## src/rtl/i2c_cfg_pkg.sv

```systemverilog
// Shared types and table-word layout for the I2C configuration sequencer.
// The table word is {dev[6:0], reg[7:0], data[7:0]}.
package i2c_cfg_pkg;

  localparam int TBL_W   = 23;
  localparam int DEV_HI  = 22;
  localparam int DEV_LO  = 16;
  localparam int REG_HI  = 15;
  localparam int REG_LO  = 8;
  localparam int DATA_HI = 7;
  localparam int DATA_LO = 0;

  typedef enum logic [2:0] {
    S_IDLE,
    S_LOAD,
    S_ADDR,
    S_REG,
    S_DATA,
    S_STOP,
    S_GAP,
    S_FIN
  } seq_state_t;

  function automatic logic [6:0] tbl_dev(input logic [TBL_W-1:0] w);
    return w[DEV_HI:DEV_LO];
  endfunction

  function automatic logic [7:0] tbl_reg(input logic [TBL_W-1:0] w);
    return w[REG_HI:REG_LO];
  endfunction

  function automatic logic [7:0] tbl_dat(input logic [TBL_W-1:0] w);
    return w[DATA_HI:DATA_LO];
  endfunction

endpackage

```

## src/rtl/i2c_cfg_sequencer_if.sv

```systemverilog
// Command/status bus between the sequencer and the byte-level i2c_master.
// The sequencer side is "master"; the I2C engine side is "slave".
interface i2c_cfg_sequencer_if;

  logic       tick;
  logic       m_start;
  logic       m_stop;
  logic       m_write;
  logic       m_read;
  logic       m_ack_in;
  logic [7:0] m_data_in;
  logic       m_done;
  logic       m_busy;
  logic       m_ack_err;

  modport master (
    output tick, m_start, m_stop, m_write, m_read, m_ack_in, m_data_in,
    input  m_done, m_busy, m_ack_err
  );

  modport slave (
    input  tick, m_start, m_stop, m_write, m_read, m_ack_in, m_data_in,
    output m_done, m_busy, m_ack_err
  );

endinterface

```

## src/rtl/i2c_cfg_sequencer_tick.sv

```systemverilog
// Free-running divider: one-clk tick every TICK_DIV clocks (counter 0..TICK_DIV-1).
module i2c_tick_gen #(
  parameter int TICK_DIV = 250
)(
  input  logic clk,
  input  logic reset_n,
  output logic tick
);

  localparam int CW = (TICK_DIV > 1) ? $clog2(TICK_DIV) : 1;
  localparam logic [CW-1:0] LAST = CW'(TICK_DIV - 1);

  logic [CW-1:0] r_cnt;

  always_ff @(posedge clk or negedge reset_n) begin
    if (!reset_n) r_cnt <= '0;
    else if (r_cnt == LAST) r_cnt <= '0;
    else r_cnt <= r_cnt + CW'(1);
  end

  assign tick = (r_cnt == LAST);

endmodule

```

## src/rtl/i2c_cfg_sequencer.sv

```systemverilog
// Walks a register-write table through i2c_master: START, addr+W, reg, data, STOP
// per entry, retrying NACKed entries up to MAX_RETRY extra times.
module i2c_cfg_sequencer
  import i2c_cfg_pkg::*;
#(
  parameter int TICK_DIV  = 250,
  parameter int N_ENTRIES = 16,
  parameter int AW        = 4,
  parameter int MAX_RETRY = 3,
  parameter int GAP_TICKS = 8
)(
  input  logic             clk,
  input  logic             reset_n,
  input  logic             go,
  output logic             seq_busy,
  output logic             seq_done,
  output logic             seq_err,
  output logic [AW-1:0]    err_idx,
  output logic [AW-1:0]    tbl_addr,
  input  logic [TBL_W-1:0] tbl_data,
  i2c_cfg_sequencer_if.master mst
);

  localparam int RW = (MAX_RETRY > 0) ? $clog2(MAX_RETRY + 1) : 1;
  localparam int GW = (GAP_TICKS > 0) ? $clog2(GAP_TICKS + 1) : 1;

  seq_state_t    r_state;
  logic [AW-1:0] r_idx;
  logic [RW-1:0] r_retry;
  logic [GW-1:0] r_gap;
  logic [7:0]    r_reg;
  logic [7:0]    r_dat;
  logic          r_nack;
  logic          w_tick;
  logic          w_last;
  logic          w_retry_left;

  i2c_tick_gen #(.TICK_DIV(TICK_DIV)) u_tick (
    .clk     (clk),
    .reset_n (reset_n),
    .tick    (w_tick)
  );

  assign mst.tick     = w_tick;
  assign mst.m_read   = 1'b0;
  assign tbl_addr     = r_idx;
  assign w_last       = (r_idx == AW'(N_ENTRIES - 1));
  assign w_retry_left = (r_retry != RW'(MAX_RETRY));

  // Every m_* change below lands the clk after m_done, well ahead of the
  // master's next tick, so m_stop / next byte overrides its auto-continue.
  always_ff @(posedge clk or negedge reset_n) begin
    if (!reset_n) begin
      r_state       <= S_IDLE;
      r_idx         <= '0;
      r_retry       <= '0;
      r_gap         <= '0;
      r_reg         <= '0;
      r_dat         <= '0;
      r_nack        <= 1'b0;
      seq_busy      <= 1'b0;
      seq_done      <= 1'b0;
      seq_err       <= 1'b0;
      err_idx       <= '0;
      mst.m_start   <= 1'b0;
      mst.m_stop    <= 1'b0;
      mst.m_write   <= 1'b0;
      mst.m_ack_in  <= 1'b1;
      mst.m_data_in <= '0;
    end else begin
      seq_done <= 1'b0;
      case (r_state)
        S_IDLE: begin
          if (go) begin
            seq_err  <= 1'b0;
            r_idx    <= '0;
            r_retry  <= '0;
            seq_busy <= 1'b1;
            r_state  <= S_LOAD;
          end
        end
        S_LOAD: begin
          r_reg         <= tbl_reg(tbl_data);
          r_dat         <= tbl_dat(tbl_data);
          r_nack        <= 1'b0;
          mst.m_start   <= 1'b1;
          mst.m_write   <= 1'b1;
          mst.m_data_in <= {tbl_dev(tbl_data), 1'b0};
          r_state       <= S_ADDR;
        end
        S_ADDR: begin
          if (mst.m_done) begin
            mst.m_start <= 1'b0;
            if (mst.m_ack_err) begin
              r_nack     <= 1'b1;
              mst.m_stop <= 1'b1;
              r_state    <= S_STOP;
            end else begin
              mst.m_data_in <= r_reg;
              r_state       <= S_REG;
            end
          end
        end
        S_REG: begin
          if (mst.m_done) begin
            if (mst.m_ack_err) begin
              r_nack     <= 1'b1;
              mst.m_stop <= 1'b1;
              r_state    <= S_STOP;
            end else begin
              mst.m_data_in <= r_dat;
              r_state       <= S_DATA;
            end
          end
        end
        S_DATA: begin
          if (mst.m_done) begin
            r_nack     <= mst.m_ack_err;
            mst.m_stop <= 1'b1;
            r_state    <= S_STOP;
          end
        end
        S_STOP: begin
          if (mst.m_done) begin
            mst.m_stop  <= 1'b0;
            mst.m_write <= 1'b0;
            if (r_nack && w_retry_left) begin
              r_retry <= r_retry + RW'(1);
              r_gap   <= '0;
              r_state <= S_GAP;
            end else if (r_nack || w_last) begin
              seq_err  <= r_nack;
              if (r_nack) err_idx <= r_idx;
              seq_busy <= 1'b0;
              seq_done <= 1'b1;
              r_state  <= S_FIN;
            end else begin
              r_idx   <= r_idx + AW'(1);
              r_retry <= '0;
              r_gap   <= '0;
              r_state <= S_GAP;
            end
          end
        end
        S_GAP: begin
          if (r_gap == GW'(GAP_TICKS)) r_state <= S_LOAD;
          else if (w_tick) r_gap <= r_gap + GW'(1);
        end
        S_FIN: begin
          r_state <= S_IDLE;
        end
        default: r_state <= S_IDLE;
      endcase
    end
  end

endmodule

```

## src/flat_wrapper.sv

```systemverilog
// flat-port wrapper written by rule: the top's interface ports become plain ports
module i2c_cfg_sequencer_flat import i2c_cfg_pkg::*;
#(
  parameter int TICK_DIV  = 250,
  parameter int N_ENTRIES = 16,
  parameter int AW        = 4,
  parameter int MAX_RETRY = 3,
  parameter int GAP_TICKS = 8
)
  (clk, reset_n, go, seq_busy, seq_done, seq_err, err_idx, tbl_addr, tbl_data, mst_tick, mst_m_start, mst_m_stop, mst_m_write, mst_m_read, mst_m_ack_in, mst_m_data_in, mst_m_done, mst_m_busy, mst_m_ack_err);
  i2c_cfg_sequencer_if mst_i ();
  input  logic clk;
  input  logic reset_n;
  input  logic go;
  output logic seq_busy;
  output logic seq_done;
  output logic seq_err;
  output logic [AW-1:0] err_idx;
  output logic [AW-1:0] tbl_addr;
  input  logic [TBL_W-1:0] tbl_data;
  output wire logic [$bits(mst_i.tick)-1:0] mst_tick;
  output wire logic [$bits(mst_i.m_start)-1:0] mst_m_start;
  output wire logic [$bits(mst_i.m_stop)-1:0] mst_m_stop;
  output wire logic [$bits(mst_i.m_write)-1:0] mst_m_write;
  output wire logic [$bits(mst_i.m_read)-1:0] mst_m_read;
  output wire logic [$bits(mst_i.m_ack_in)-1:0] mst_m_ack_in;
  output wire logic [$bits(mst_i.m_data_in)-1:0] mst_m_data_in;
  input wire logic [$bits(mst_i.m_done)-1:0] mst_m_done;
  input wire logic [$bits(mst_i.m_busy)-1:0] mst_m_busy;
  input wire logic [$bits(mst_i.m_ack_err)-1:0] mst_m_ack_err;
  assign mst_tick = mst_i.tick;
  assign mst_m_start = mst_i.m_start;
  assign mst_m_stop = mst_i.m_stop;
  assign mst_m_write = mst_i.m_write;
  assign mst_m_read = mst_i.m_read;
  assign mst_m_ack_in = mst_i.m_ack_in;
  assign mst_m_data_in = mst_i.m_data_in;
  assign mst_i.m_done = mst_m_done;
  assign mst_i.m_busy = mst_m_busy;
  assign mst_i.m_ack_err = mst_m_ack_err;
  i2c_cfg_sequencer #(.TICK_DIV(TICK_DIV), .N_ENTRIES(N_ENTRIES), .AW(AW), .MAX_RETRY(MAX_RETRY), .GAP_TICKS(GAP_TICKS)) u_core (.clk(clk), .reset_n(reset_n), .go(go), .seq_busy(seq_busy), .seq_done(seq_done), .seq_err(seq_err), .err_idx(err_idx), .tbl_addr(tbl_addr), .tbl_data(tbl_data), .mst(mst_i));
endmodule
```

## config.mk

```make
export PLATFORM = ihp-sg13g2
export DESIGN_NAME = i2c_cfg_sequencer_flat
export DESIGN_NICKNAME = d
export VERILOG_FILES = /design/src/rtl/i2c_cfg_pkg.sv /design/src/rtl/i2c_cfg_sequencer_if.sv /design/src/rtl/i2c_cfg_sequencer_tick.sv /design/src/rtl/i2c_cfg_sequencer.sv /design/src/flat_wrapper.sv
export SDC_FILE = /design/constraint.sdc
export NUM_CORES = 1
export LEC_CHECK = 0
export ABC_AREA = 0
export BUFFER_PORTS_ARGS = -buffer_cell sg13g2_buf_4
export CELL_PAD_IN_SITES_DETAIL_PLACEMENT = 0
export CELL_PAD_IN_SITES_GLOBAL_PLACEMENT = 1
export CORE_MARGIN = 35
export CORE_UTILIZATION = 48
export DETAILED_ROUTE_END_ITERATION = 8
export PLACE_DENSITY = 0.9
export SLEW_MARGIN = 0
export SYNTH_ARGS = -nofsm -noshare
export SYNTH_HDL_FRONTEND = slang
export SYNTH_SLANG_ARGS = --single-unit
```

## constraint.sdc

```tcl
create_clock -name clk -period 1.65 [get_ports clk]
set_input_delay 0.4125 -clock clk [delete_from_list [all_inputs] [get_ports clk]]
set_output_delay 0.4125 -clock clk [all_outputs]
set_load 0.005 [all_outputs]
```

; ---- Word-level counts from Yosys, hierarchy flattened
; Cells that the tools add are included.
[word_totals]
register_bits = 56
input_bits = 29
out_inout_bits = 25
elab_cells = 126
[classes]
add_sub_neg = 4
n_eq_ne = 27
mux = 56
bitwise_logic = 1
reduce_logical = 22
[ops]
columns = op, n
row1 = $mux W8, 5
row2 = $mux W4, 9
row3 = $reduce_and A5 Y1, 6
row4 = $mux W3, 8
row5 = $ne A2 B2 Y1 const B, 12
row6 = $pmux W3 S8, 1
row7 = $pmux W8 S3, 1
row8 = $mux W1, 19
row9 = $pmux W4 S2, 2
row10 = $eq A3 B3 Y1 const B, 4
row11 = $reduce_bool A3 Y1, 3
row12 = $add A4 B1 Y4 const B, 2
row13 = $add A8 B1 Y8 const B, 1
row14 = $eq A4 B4 Y1 const B, 2
row15 = $eq A8 B8 Y1 const B, 1
row16 = $mux W2, 4
row17 = $ne A2 B1 Y1 const B, 4
row18 = $pmux W1 S2, 4
row19 = $reduce_and A4 Y1, 2
row20 = $reduce_bool A2 Y1, 4
row21 = $eq A3 B2 Y1 const B, 2
row22 = $pmux W1 S3, 2
row23 = $reduce_and A6 Y1, 1
row24 = $pmux W2 S2, 1
row25 = other kinds (9), 10

; ---- Depth between registers and ports, before layout
; Gate-level depths: netlist of run 1.
[logic_depth]
ltp_word = 6
depth_mapped = 7
ltp_nobuf = 5

; ---- Hierarchy
; A second synthesis of run 1 with hierarchy kept.
[unflattened]
hier_cells = 289
hier_area_um2 = 5096.6
[by_module_without_submodules]
columns = mod, instances, cells_each, area_per_inst_um2, seq_area_each_um2
row1 = i2c_cfg_sequencer, 1, 245, 4370.9, 2351.5
row2 = i2c_tick_gen, 1, 44, 725.8, 391.9

; ---- Worst setup path after synthesis of run 1
; No wires, ideal clock.
[synth_path]
kind = input port to flip-flop
startpoint = in mst_m_done
endpoint = reg u_core.r_idx[2] (netlist: u_core.tbl_addr[2])
setup_time_ps = 127
arrival_ps = 1030
required_ps = 1523
setup_slack_ps = 493
cell_stages = 5
path_buffers = 0
path_cell_list = nand2_1 > mux2_1 > nor4_1 > xnor2_1 > nor2_1
[synth_via]
elab_chain_len = 2
[synth_rtl]
columns = item, line_no
row1 = start: declaration, flat_wrapper.sv:28  ; input wire logic [$bits(mst_i.m_done)-1:0] mst_m_done;
row2 = $ne A2 B2 Y1 (no line), --
row3 = $reduce_and A5 Y1 (no line), --
row4 = end signal: assignment, i2c_cfg_sequencer.sv:138  ; r_idx <= r_idx + AW'(1);
row5 = end: declaration, i2c_cfg_sequencer.sv:28  ; logic [AW-1:0] r_idx;
; No other way between the ends.
; A chain may end at the register's enable or synchronous reset.

; ---- Worst setup path after layout of run 1
[layout_path]
startpoint = reg u_core.u_tick.r_cnt[6]
endpoint = out mst_tick
[layout_via]
elab_chain_len = 1
[layout_rtl]
columns = item, line_no
row1 = start: declaration, i2c_cfg_sequencer_tick.sv:13  ; logic [CW-1:0] r_cnt;
row2 = start signal: assignment, i2c_cfg_sequencer_tick.sv:18  ; else r_cnt <= r_cnt + CW'(1);
row3 = $eq A8 B8 Y1, i2c_cfg_sequencer_tick.sv:21  ; assign tick = (r_cnt == LAST);
row4 = end: declaration, flat_wrapper.sv:21  ; output wire logic [$bits(mst_i.tick)-1:0] mst_tick;
; No other way between the ends.

==> results.txt, run 1 <==
maximum clock frequency -> 642.2 MHz
largest net degree at the start of global routing -> 9
Via-to-Cell Ratio -> 5.915
clock sink total -> 56
# Post-CTS Setup Buffers -> 0
leading area contributor after synthesis -> dfrbpq_1
# rows -> 26
share of cells above drive strength 1 -> 0.1988
Main synth FF type -> dfrbpq_1
final worst slack -> 92.93 ps
wire length on Metal2 -> 4.583 mm
wire length on Metal4 -> 26 um
number of buffers inserted by port buffering -> 50
Syn Area/Cell -> 18.18 um^2
Finish-stage setup viols -> 0
most frequent cell after synthesis -> dfrbpq_1
IO Count -> 54
vias in the first global route -> 2191
Num CTS Buffers -> 9
Netlist cell types -> 31
power density cells -> 788.0 nW/um^2
Final Slew Violations -> 0
Initial Util -> 0.4980
Tot GR Track Use -> 0.04381
Placement Setup Slack -> 268.1 ps
leakage -> 293.1 nW
final wirelength -> 9.246 mm
fill cell count -> 517
die height -> 171.9 um
RePlAce Congestion -> 0.5208
CP Buf/Inv Count -> 1
CTS max path bufs -> 2
largest cells by area after synthesis -> dfrbpq_1, mux2_1, a21oi_1
Final Hold Fails -> 0
Hold-fix buffers, CTS -> 0
die footprint -> 29540 um^2
#FFs+latches synth -> 56
Clock Root Buffer -> buf_4
P&R area growth vs syn -> 18.47%
WL Metal3 -> 4.636 mm
Final ANT Viol Nets -> 0
slowest CP cell -> nor4_2
Post-Route Utilization -> 0.5900
# Taps -> 0
Max Cap Viol -> 0
Worst Tran Pin Value -> 335.0 ps
CTS H-tree lvls -> 3
CP required -> 1240 ps
Setup crit end kind -> primary output
drt pass-1 iters -> 4
Routed WL per cell -> 27.04 um
minimum clock period -> 1557 ps
yosys warns -> 1
CP Data Arrival Time -> 1140 ps
cells along the critical path -> nand4_1 -> nor4_2 -> buf_4
Post-Syn Nets -> 303
status -> complete, no violations
global-route wire length before repair -> 14.30 mm
post-synth top area share -> 0.5508
# nets final -> 373
Critical Path Max Stage Delay -> 300 ps
# DRC -> 0
sequential fraction of the synthesis area -> 0.5508
worst IR drop on VDD -> 8.529 mV
antenna violations before repair -> 0
clock network latency to the later pin of the worst-skew pair -> 240 ps
Core ar. -> 10000 um^2
crit share post-route -> 0.9437
top cells by instance count after synthesis -> dfrbpq_1, mux2_1, a21oi_1, nor2_1, o21ai_1
cell family with most CP delay -> simple AND/OR/NAND/NOR gates
clock slew seen by the registers of the worst setup and hold paths -> 50 ps
pins over their fanout limit -> 0
crit-path max FO -> 6
Syn Inst Count -> 274
Worst Skew -> 5.134 ps
clock tree from TritonCTS -> built
Setup Crit Path Kind -> reg2out
unrepaired setup endpoints after global routing -> false
antenna cells -> 0
Synth Cell Area -> 4981 um^2
post-DP HPWL -> 7.530 mm
Hold WC Path Type -> reg2reg
total congestion overflow -> 0
post-CTS sizing -> 0
max_slew headroom -> 0.8664
via count -> 2023
Worst Setup Start Kind -> flop
die width -> 171.9 um
DRT iter0 DRCs -> 106
final setup TNS -> 0 ps
[layout make-up]
cell class / instances / area (um^2) / area share
clock buffers: 9 / 130.6 / 0.02214
tie cells: 2 / 14.52 / 0.002460
repair buffers: 74 / 907.2 / 0.1538
multi-input cells: 190 / 2045 / 0.3466
flip-flops and latches: 56 / 2743 / 0.4649
inverters: 11 / 59.88 / 0.01015
[final timing paths]
path | start | to | slack [ps] | cells past startpoint
max | u_core.u_tick.r_cnt[6] | mst_tick | 90 | 3
max in group asynchronous | reset_n | u_core.mst.m_data_in[2] | 820 | 3
max reg2reg | u_core.r_state[1] | u_core.mst.m_data_in[3] | 360 | 6
min reg2reg | u_core.u_tick.r_cnt[0] | u_core.u_tick.r_cnt[0] | 290 | 1
min in group asynchronous | reset_n | u_core.r_reg[0] | 390 | 1
min | u_core.u_tick.r_cnt[0] | u_core.u_tick.r_cnt[0] | 290 | 1
[cells in the final DEF, fill, tap and decap left out, drive strengths merged]
cell	instances
or2	1
and4	2
nand2b	4
a21oi	25
nand2	18
and3	1
a22oi	5
nand3b	4
mux2	32
dfrbpq	56
tielo	1
nand3	6
a21o	3
tiehi	1
nor3	6
nor2b	16
and2	10
nand4	4
nor2	26
o21ai	19
nor4	3
xor2	1
inv	11
xnor2	4
buf	83
[worst register-to-register path: stages, from the launching register on]
cell      delay, ps
dfrbpq_1        240
buf_2           150
nor2b_1         320
buf_1           230
nor2_1           60
a21oi_1          70
mux2_1          100
[where the power goes]
part           total [mW]  switching, mW  internal [mW]
clock               0.471          0.269          0.201
sequential           2.74          0.236           2.51
combinational        1.44          0.622          0.814
total                4.65           1.13           3.52
[per-layer routing]
layer | part of all wire | GRT usage
Metal5 | 0 | 0
Metal4 | 0.0028 | 0
Metal3 | 0.50 | 0.07782
Metal2 | 0.50 | 0.09942
[logic make-up (layout without fill, tap and decap cells)]
logic type / count (synthesis) / after routing / share of synthesized area
flip-flops: 56 / 56 / 0.5508
XOR/XNOR: 5 / 5 / 0.01457
AO/OA/AOI/OAI: 52 / 52 / 0.09906
buffers and inverters: 26 / 94 / 0.03570
AND/OR/NAND/NOR: 101 / 101 / 0.1803
other: 2 / 2 / 0.002915
multiplexers: 32 / 32 / 0.1166
[per-stage QoR]
step | hold slack [ps] | std cells | total power [mW] | instance area, um^2
after floorplan | 258.9 | 274 | 3.675 | 4981
after global placement | 274.4 | 333 | 4.181 | 5770
after detailed placement | 276.3 | 333 | 4.225 | 5770
after CTS | 291.9 | 342 | 4.696 | 5900
after global routing | 314.7 | 342 | 4.920 | 5900
final | 287.6 | 342 | 4.649 | 5900
(Power assumes the default switching activity.)
==> inputs of run 2 (changes only) <==
CAP_MARGIN = 5   (was not set)
clock period = 2 ns   (was 1.65 ns; I/O delays follow)
==> results.txt, run 2 (synthesis gave the netlist of run 1 again) <==
crit share post-route -> 0.8166
Final Slew Violations -> 0 (unchanged)
CP required -> 1500 ps (+260 ps)
cell family with most CP delay -> simple AND/OR/NAND/NOR gates
R2R depth -> 6 (unchanged)
# DRC -> 0 (unchanged)
global-route wire length before repair -> 13.93 mm (-2.6%)
Metal3 Use GR -> 0.07913 (+0.001317)
maximum clock frequency -> 612.3 MHz
# Taps -> 0 (unchanged)
Critical Path Max Stage Delay -> 300 ps (about the same)
commonest non-fill, non-tap cell in the layout -> buf_4
die height -> 171.9 um (unchanged)
Hold WC Path Type -> reg2reg
leakage -> 290.7 nW (-0.82%)
register area -> 2743 um^2 (unchanged)
Tot GR Track Use -> 0.04276 (-0.001042)
CTS H-tree lvls -> 3 (unchanged)
Hold-fix buffers, CTS -> 0 (unchanged)
hold_ws -> 296.3 ps (+8.743 ps)
drt pass-1 iters -> 4 (unchanged)
critical path depth -> 3 (unchanged)
Num CTS Buffers -> 9 (unchanged)
cells along the critical path -> nand4_1 -> nor4_2 -> buf_4
# rows -> 26 (unchanged)
Final Hold Fails -> 0 (unchanged)
GR Metal2 Demand/Resource -> 0.09303 (-0.006395)
minimum clock period -> 1633 ps
largest net degree at the start of global routing -> 9 (unchanged)
die width -> 171.9 um (unchanged)
GR peak layer -> Metal2
DRT iter0 DRCs -> 92 (-13%)
Via-to-Cell Ratio -> 5.839 (-1.3%)
total congestion overflow -> 0 (unchanged)
pins over their fanout limit -> 0 (unchanged)
number of buffers inserted by port buffering -> 50 (unchanged)
clock sink total -> 56 (unchanged)
Post-Route Utilization -> 0.5885 (-0.001451)
Worst Tran Pin Value -> 297.1 ps (-37.90 ps)
IO Count -> 54 (unchanged)
power density cells -> 648.0 nW/um^2 (-18%)
# nets final -> 372 (-0.27%)
post-CTS sizing -> 0 (unchanged)
Setup crit end kind -> primary output
Clock Root Buffer -> buf_4
clock tree from TritonCTS -> built
Final ANT Viol Nets -> 0 (unchanged)
max_slew headroom -> 0.8815 (+0.01512)
final setup TNS -> 0 ps (unchanged)
P&R area growth vs syn -> 18.18%
slowest CP cell -> nor4_2
status -> complete, no violations
Routed WL per cell -> 26.45 um (-2.2%)
antenna cells -> 0 (unchanged)
fill cell count -> 538 (+4.1%)
via count -> 1991 (-1.6%)
CP Buf/Inv Count -> 1 (unchanged)
unrepaired setup endpoints after global routing -> false
Finish-stage setup viols -> 0 (unchanged)
CTS max path bufs -> 2 (unchanged)
clock network latency to the later pin of the worst-skew pair -> 230 ps (about the same)
area of the multi-input gates -> 2045 um^2 (unchanged)
final wirelength -> 9.018 mm (-2.5%)
CP Data Arrival Time -> 1130 ps (about the same)
Min-Delay Path Depth -> 1 (unchanged)
antenna violations before repair -> 0 (unchanged)
post-DP HPWL -> 7.324 mm (-2.7%)
share of cells above drive strength 1 -> 0.1877 (-0.01115)
crit-path max FO -> 6 (unchanged)
Worst Setup Start Kind -> flop
vias in the first global route -> 2143 (-2.2%)
most frequent cells in the layout -> buf_4, dfrbpq_1, mux2_1, a21oi_1, nor2_1
Initial Util -> 0.4980 (unchanged)
worst IR drop on VDD -> 6.894 mV (-19%)
Worst Skew -> 4.190 ps (-0.9436 ps)
die footprint -> 29540 um^2 (unchanged)
Metal4 usage -> 0 (unchanged)
Setup Crit Path Kind -> reg2out
# Post-CTS Setup Buffers -> 0 (unchanged)
Core ar. -> 10000 um^2 (unchanged)
Max Cap Viol -> 0 (unchanged)
clock slew seen by the registers of the worst setup and hold paths -> 50 ps (about the same)
RePlAce Congestion -> 0.5201 (-0.13%)
## run 2: cell count changes in the layout (fill, tap and decap cells not counted), sizes merged
cell / change
buf: -1
## run 2: final timing paths
path	startpoint	end	slack (ps)
max in group asynchronous	reset_n	u_core.r_gap[1]	1060
worst max-delay path	u_core.u_tick.r_cnt[6]	mst_tick	370
min in group asynchronous	reset_n	u_core.r_reg[6]	460
worst min-delay path	u_core.u_tick.r_cnt[0]	u_core.u_tick.r_cnt[0]	300
worst max register to register	u_core.r_state[1]	u_core.mst.m_data_in[4]	640
worst min register to register	u_core.u_tick.r_cnt[0]	u_core.u_tick.r_cnt[0]	300
## run 2: through the flow
step	cell area, um^2	instances	power [mW]	setup slack [ps]
2_1_floorplan	4981	274	3.032	755.5
3_3_place_gp	5755	332	3.437	511.9
3_5_place_dp	5755	332	3.468	480.7
4_1_cts	5886	341	3.856	333.5
5_1_grt	5886	341	4.030	234.9
6_report	5886	341	3.814	366.9
## run 2: power breakdown
| part | internal (mW) | switching [mW] |
|---|---|---|
| Sequential | 2.07 | 0.195 |
| Combinational | 0.662 | 0.501 |
| Clock | 0.166 | 0.223 |
| Total | 2.90 | 0.918 |
## run 2: area by class of cell
class | instances | area share
Clock buffer | 9 | 0.02219
Inverter | 11 | 0.01017
Multi-Input combinational cell | 190 | 0.3474
Sequential cell | 56 | 0.4661
Tie cell | 2 | 0.002466
Timing Repair Buffer | 73 | 0.1517
## run 2: worst reg2reg max path, stage by stage, from the launching register on
cell      delay [ps]
dfrbpq_1         260
buf_1            180
nand2_1           90
o21ai_1           90
nor2b_1          170
buf_1            240
mux2_1           210
## run 2: layer usage
metal   part of all wire  wire, um
Metal2              0.48      4355
Metal3              0.51      4605
Metal4            0.0064        58
Metal5                 0         0
==> inputs of run 3 (changes only) <==
ABC_AREA = 1   (was 0)
CORE_UTILIZATION = 44   (was 48)
PLACE_DENSITY = 0.85   (was 0.9)
clock period = 1.7 ns   (was 2 ns; I/O delays follow)
==> results.txt, run 3 <==
status -> complete, no violations
Flop pwr share -> 0.592 (about the same)
Area after DPL -> 5782 um^2 (+0.47%)
share of cells above drive strength 1 -> 0.2187 (+0.03098)
# rows -> 27 (+3.8%)
minimum clock period -> 1410 ps
hold path start -> u_core.u_tick.r_cnt[0]
pins over their fanout limit -> 0 (unchanged)
Clock Root Buffer -> buf_4
Worst Setup Start Kind -> flop
Worst Skew -> 7.093 ps (+2.903 ps)
cells along the critical path -> inv_1 -> nand2_1 -> nor2_1 -> nand2_1 -> inv_1 -> buf_4
mux contribution to synthesized area -> 0.06492 (-0.05166)
# nets final -> 406 (+9.1%)
Initial Util -> 0.4626 (-0.03538)
Gate power share -> 0.300 (-0.005)
# Taps -> 0 (unchanged)
largest net degree at the start of global routing -> 9 (unchanged)
CTS max path bufs -> 2 (unchanged)
max layer used -> Metal4
yosys warns -> 1 (unchanged)
die width -> 176.9 um (+2.9%)
Crit. Startpoint -> u_core.u_tick.r_cnt[2]
global-route wire length before repair -> 15.08 mm (+8.3%)
top cells by instance count after synthesis -> nand2_1, dfrbpq_1, inv_1
power density cells -> 732.0 nW/um^2 (+13%)
R2R depth -> 6 (unchanged)
post-CTS sizing -> 0 (unchanged)
Post-Route Utilization -> 0.5437 (-0.04482)
switching share of power -> 0.2625 (+0.02171)
post-synth top area share -> 0.5453 (-0.005521)
unrepaired setup endpoints after global routing -> false
final setup TNS -> 0 ps (unchanged)
Routed WL per cell -> 25.56 um (-3.4%)
clock network latency to the later pin of the worst-skew pair -> 240 ps (about the same)
final wirelength -> 9.584 mm (+6.3%)
Hold-fix buffers, CTS -> 0 (unchanged)
clock tree from TritonCTS -> built
Core ar. -> 10880 um^2 (+8.7%)
crit-path max FO -> 7 (+1)
Setup crit end kind -> primary output
max_slew headroom -> 0.8593 (-0.02222)
CP Buf/Inv Count -> 3 (+2)
clock slew seen by the registers of the worst setup and hold paths -> 50 ps (about the same)
r2r endpoint -> u_core.r_gap[0]
cell family with most CP delay -> buffers and inverters
WL Metal3 -> 4.395 mm (-4.6%)
Via-to-Cell Ratio -> 5.787 (-0.89%)
wire length on Metal4 -> 65 um (+12%)
Post-Syn Nets -> 335 (+11%)
Final ANT Viol Nets -> 0 (unchanged)
largest family of logic cells by synthesized area -> simple AND/OR/NAND/NOR gates
leakage -> 344.8 nW (+19%)
Hold WC Path Type -> reg2reg
# DRC -> 0 (unchanged)
clock sink total -> 56 (unchanged)
CTS H-tree lvls -> 3 (unchanged)
worst IR drop on VDD -> 6.470 mV (-6.1%)
Main synth FF type -> dfrbpq_1
Final Slew Violations -> 0 (unchanged)
Compound-Gate Fraction of Synth Area -> 0.09294 (-0.006117)
post-route cell area -> 5913 um^2 (+0.46%)
most frequent cells in the layout -> nand2_1, buf_4, dfrbpq_1, inv_1, nor2_1
sequential fraction of the synthesis area -> 0.5453 (-0.005521)
Tot GR Track Use -> 0.04232 (-0.0004471)
Finish-stage setup viols -> 0 (unchanged)
Placed Cells -> 366 (+10%)
Syn Inst Count -> 306 (+12%)
Int Pwr -> 3.192 mW (+10%)
# Post-CTS Setup Buffers -> 0 (unchanged)
Worst Tran Pin Value -> 352.9 ps (+55.72 ps)
Critical Path Max Stage Delay -> 210 ps (-90 ps)
commonest non-fill, non-tap cell in the layout -> nand2_1
IO Count -> 54 (unchanged)
#FFs+latches synth -> 56 (unchanged)
Syn Area/Cell -> 16.44 um^2 (-9.5%)
leading area contributor after synthesis -> dfrbpq_1
DRT iter0 DRCs -> 68 (-26%)
antenna violations before repair -> 0 (unchanged)
Max Cap Viol -> 0 (unchanged)
die height -> 176.9 um (+2.9%)
slowest CP cell -> dfrbpq_1
xor/xnor share of the synthesized area -> 0.005771 (-0.008802)
Reg2Reg Launch Point -> u_core.r_state[2]
largest cells by area after synthesis -> dfrbpq_1, nand2_1, mux2_1
Num CTS Buffers -> 9 (unchanged)
antenna cells -> 0 (unchanged)
post-DP HPWL -> 7.816 mm (+6.7%)
switching power total -> 1.136 mW (+24%)
post-synthesis simple-gate area fraction -> 0.2214 (+0.04111)
RePlAce Congestion -> 0.5178 (-0.44%)
clock power share -> 0.108 (+0.006)
area of the multi-input gates -> 1938 um^2 (-5.2%)
Final Hold Fails -> 0 (unchanged)
number of buffers inserted by port buffering -> 50 (unchanged)
total congestion overflow -> 0 (unchanged)
Setup Crit Path Kind -> reg2out
Synth Cell Area -> 5031 um^2 (+1.0%)
vias in the first global route -> 2307 (+7.7%)
P&R area growth vs syn -> 17.53%
maximum clock frequency -> 709.2 MHz
Netlist cell types -> 28 (-9.7%)
Hold Path Sink -> u_core.u_tick.r_cnt[0]
CP Data Arrival Time -> 990 ps (-140 ps)
Min-Delay Path Depth -> 1 (unchanged)
crit share post-route -> 0.8295
most frequent cell after synthesis -> nand2_1
fill cell count -> 599 (+11%)
drt pass-1 iters -> 4 (unchanged)
final std cells w/o fill -> 375 (+10%)
register area -> 2743 um^2 (unchanged)
via count -> 2170 (+9.0%)
CP required -> 1270 ps (-230 ps)
reg2reg setup slack -> 420 ps (-220 ps)
die footprint -> 31310 um^2 (+6.0%)
wire length on Metal2 -> 5.123 mm (+18%)
[run 3: cells by family after synthesis]
| kind of cell | after synthesis |
|---|---|
| other | 2 |
| xor gates and xnor gates | 2 |
| and+or+nand+nor | 136 |
| DFF | 56 |
| buffers and inverters | 44 |
| muxes | 18 |
| AOI/OAI and AO/OA | 48 |
[run 3: cell type report]
cell class	count	share of cell area
clock buffer	9	0.02209
inverter	35	0.03713
multi-input combinational	204	0.3277
sequential	56	0.4639
tie	2	0.002455
timing repair buffer	69	0.1467
[run 3: worst max path at each step]
stage	to	slack, ps	cells after the start
global placement	u_core.tbl_addr[0]	350	8
finish	mst_tick	290	6
CTS	mst_tick	250	6
floorplan	u_core.mst.m_data_in[5]	630	6
detailed placement	u_core.tbl_addr[0]	350	8
global route	mst_tick	140	6
[run 3: per-stage QoR]
stage          total power, mW  hold WS [ps]  setup WS, ps
2_1_floorplan            3.452         247.7         626.5
3_3_place_gp             3.879         262.0         347.7
3_5_place_dp             3.910         276.5         345.5
4_1_cts                  4.373         290.9         253.2
5_1_grt                  4.570         301.5         136.1
6_report                 4.328         288.3         289.9
[run 3: power groups by stage]
stage	Sequential [mW]	Clock [mW]	Combinational (mW)
after floorplan	2.52	0	0.932
after global placement	2.58	0	1.29
after detailed placement	2.59	0	1.32
after CTS	2.57	0.484	1.32
after global routing	2.60	0.524	1.45
final	2.56	0.469	1.30
[run 3: metal layers]
layer   track usage  vias to the layer above
Metal1            -                     1184
Metal2       0.1037                      968
Metal3      0.06903                       18
Metal4            0                        0
Metal5            0                        -
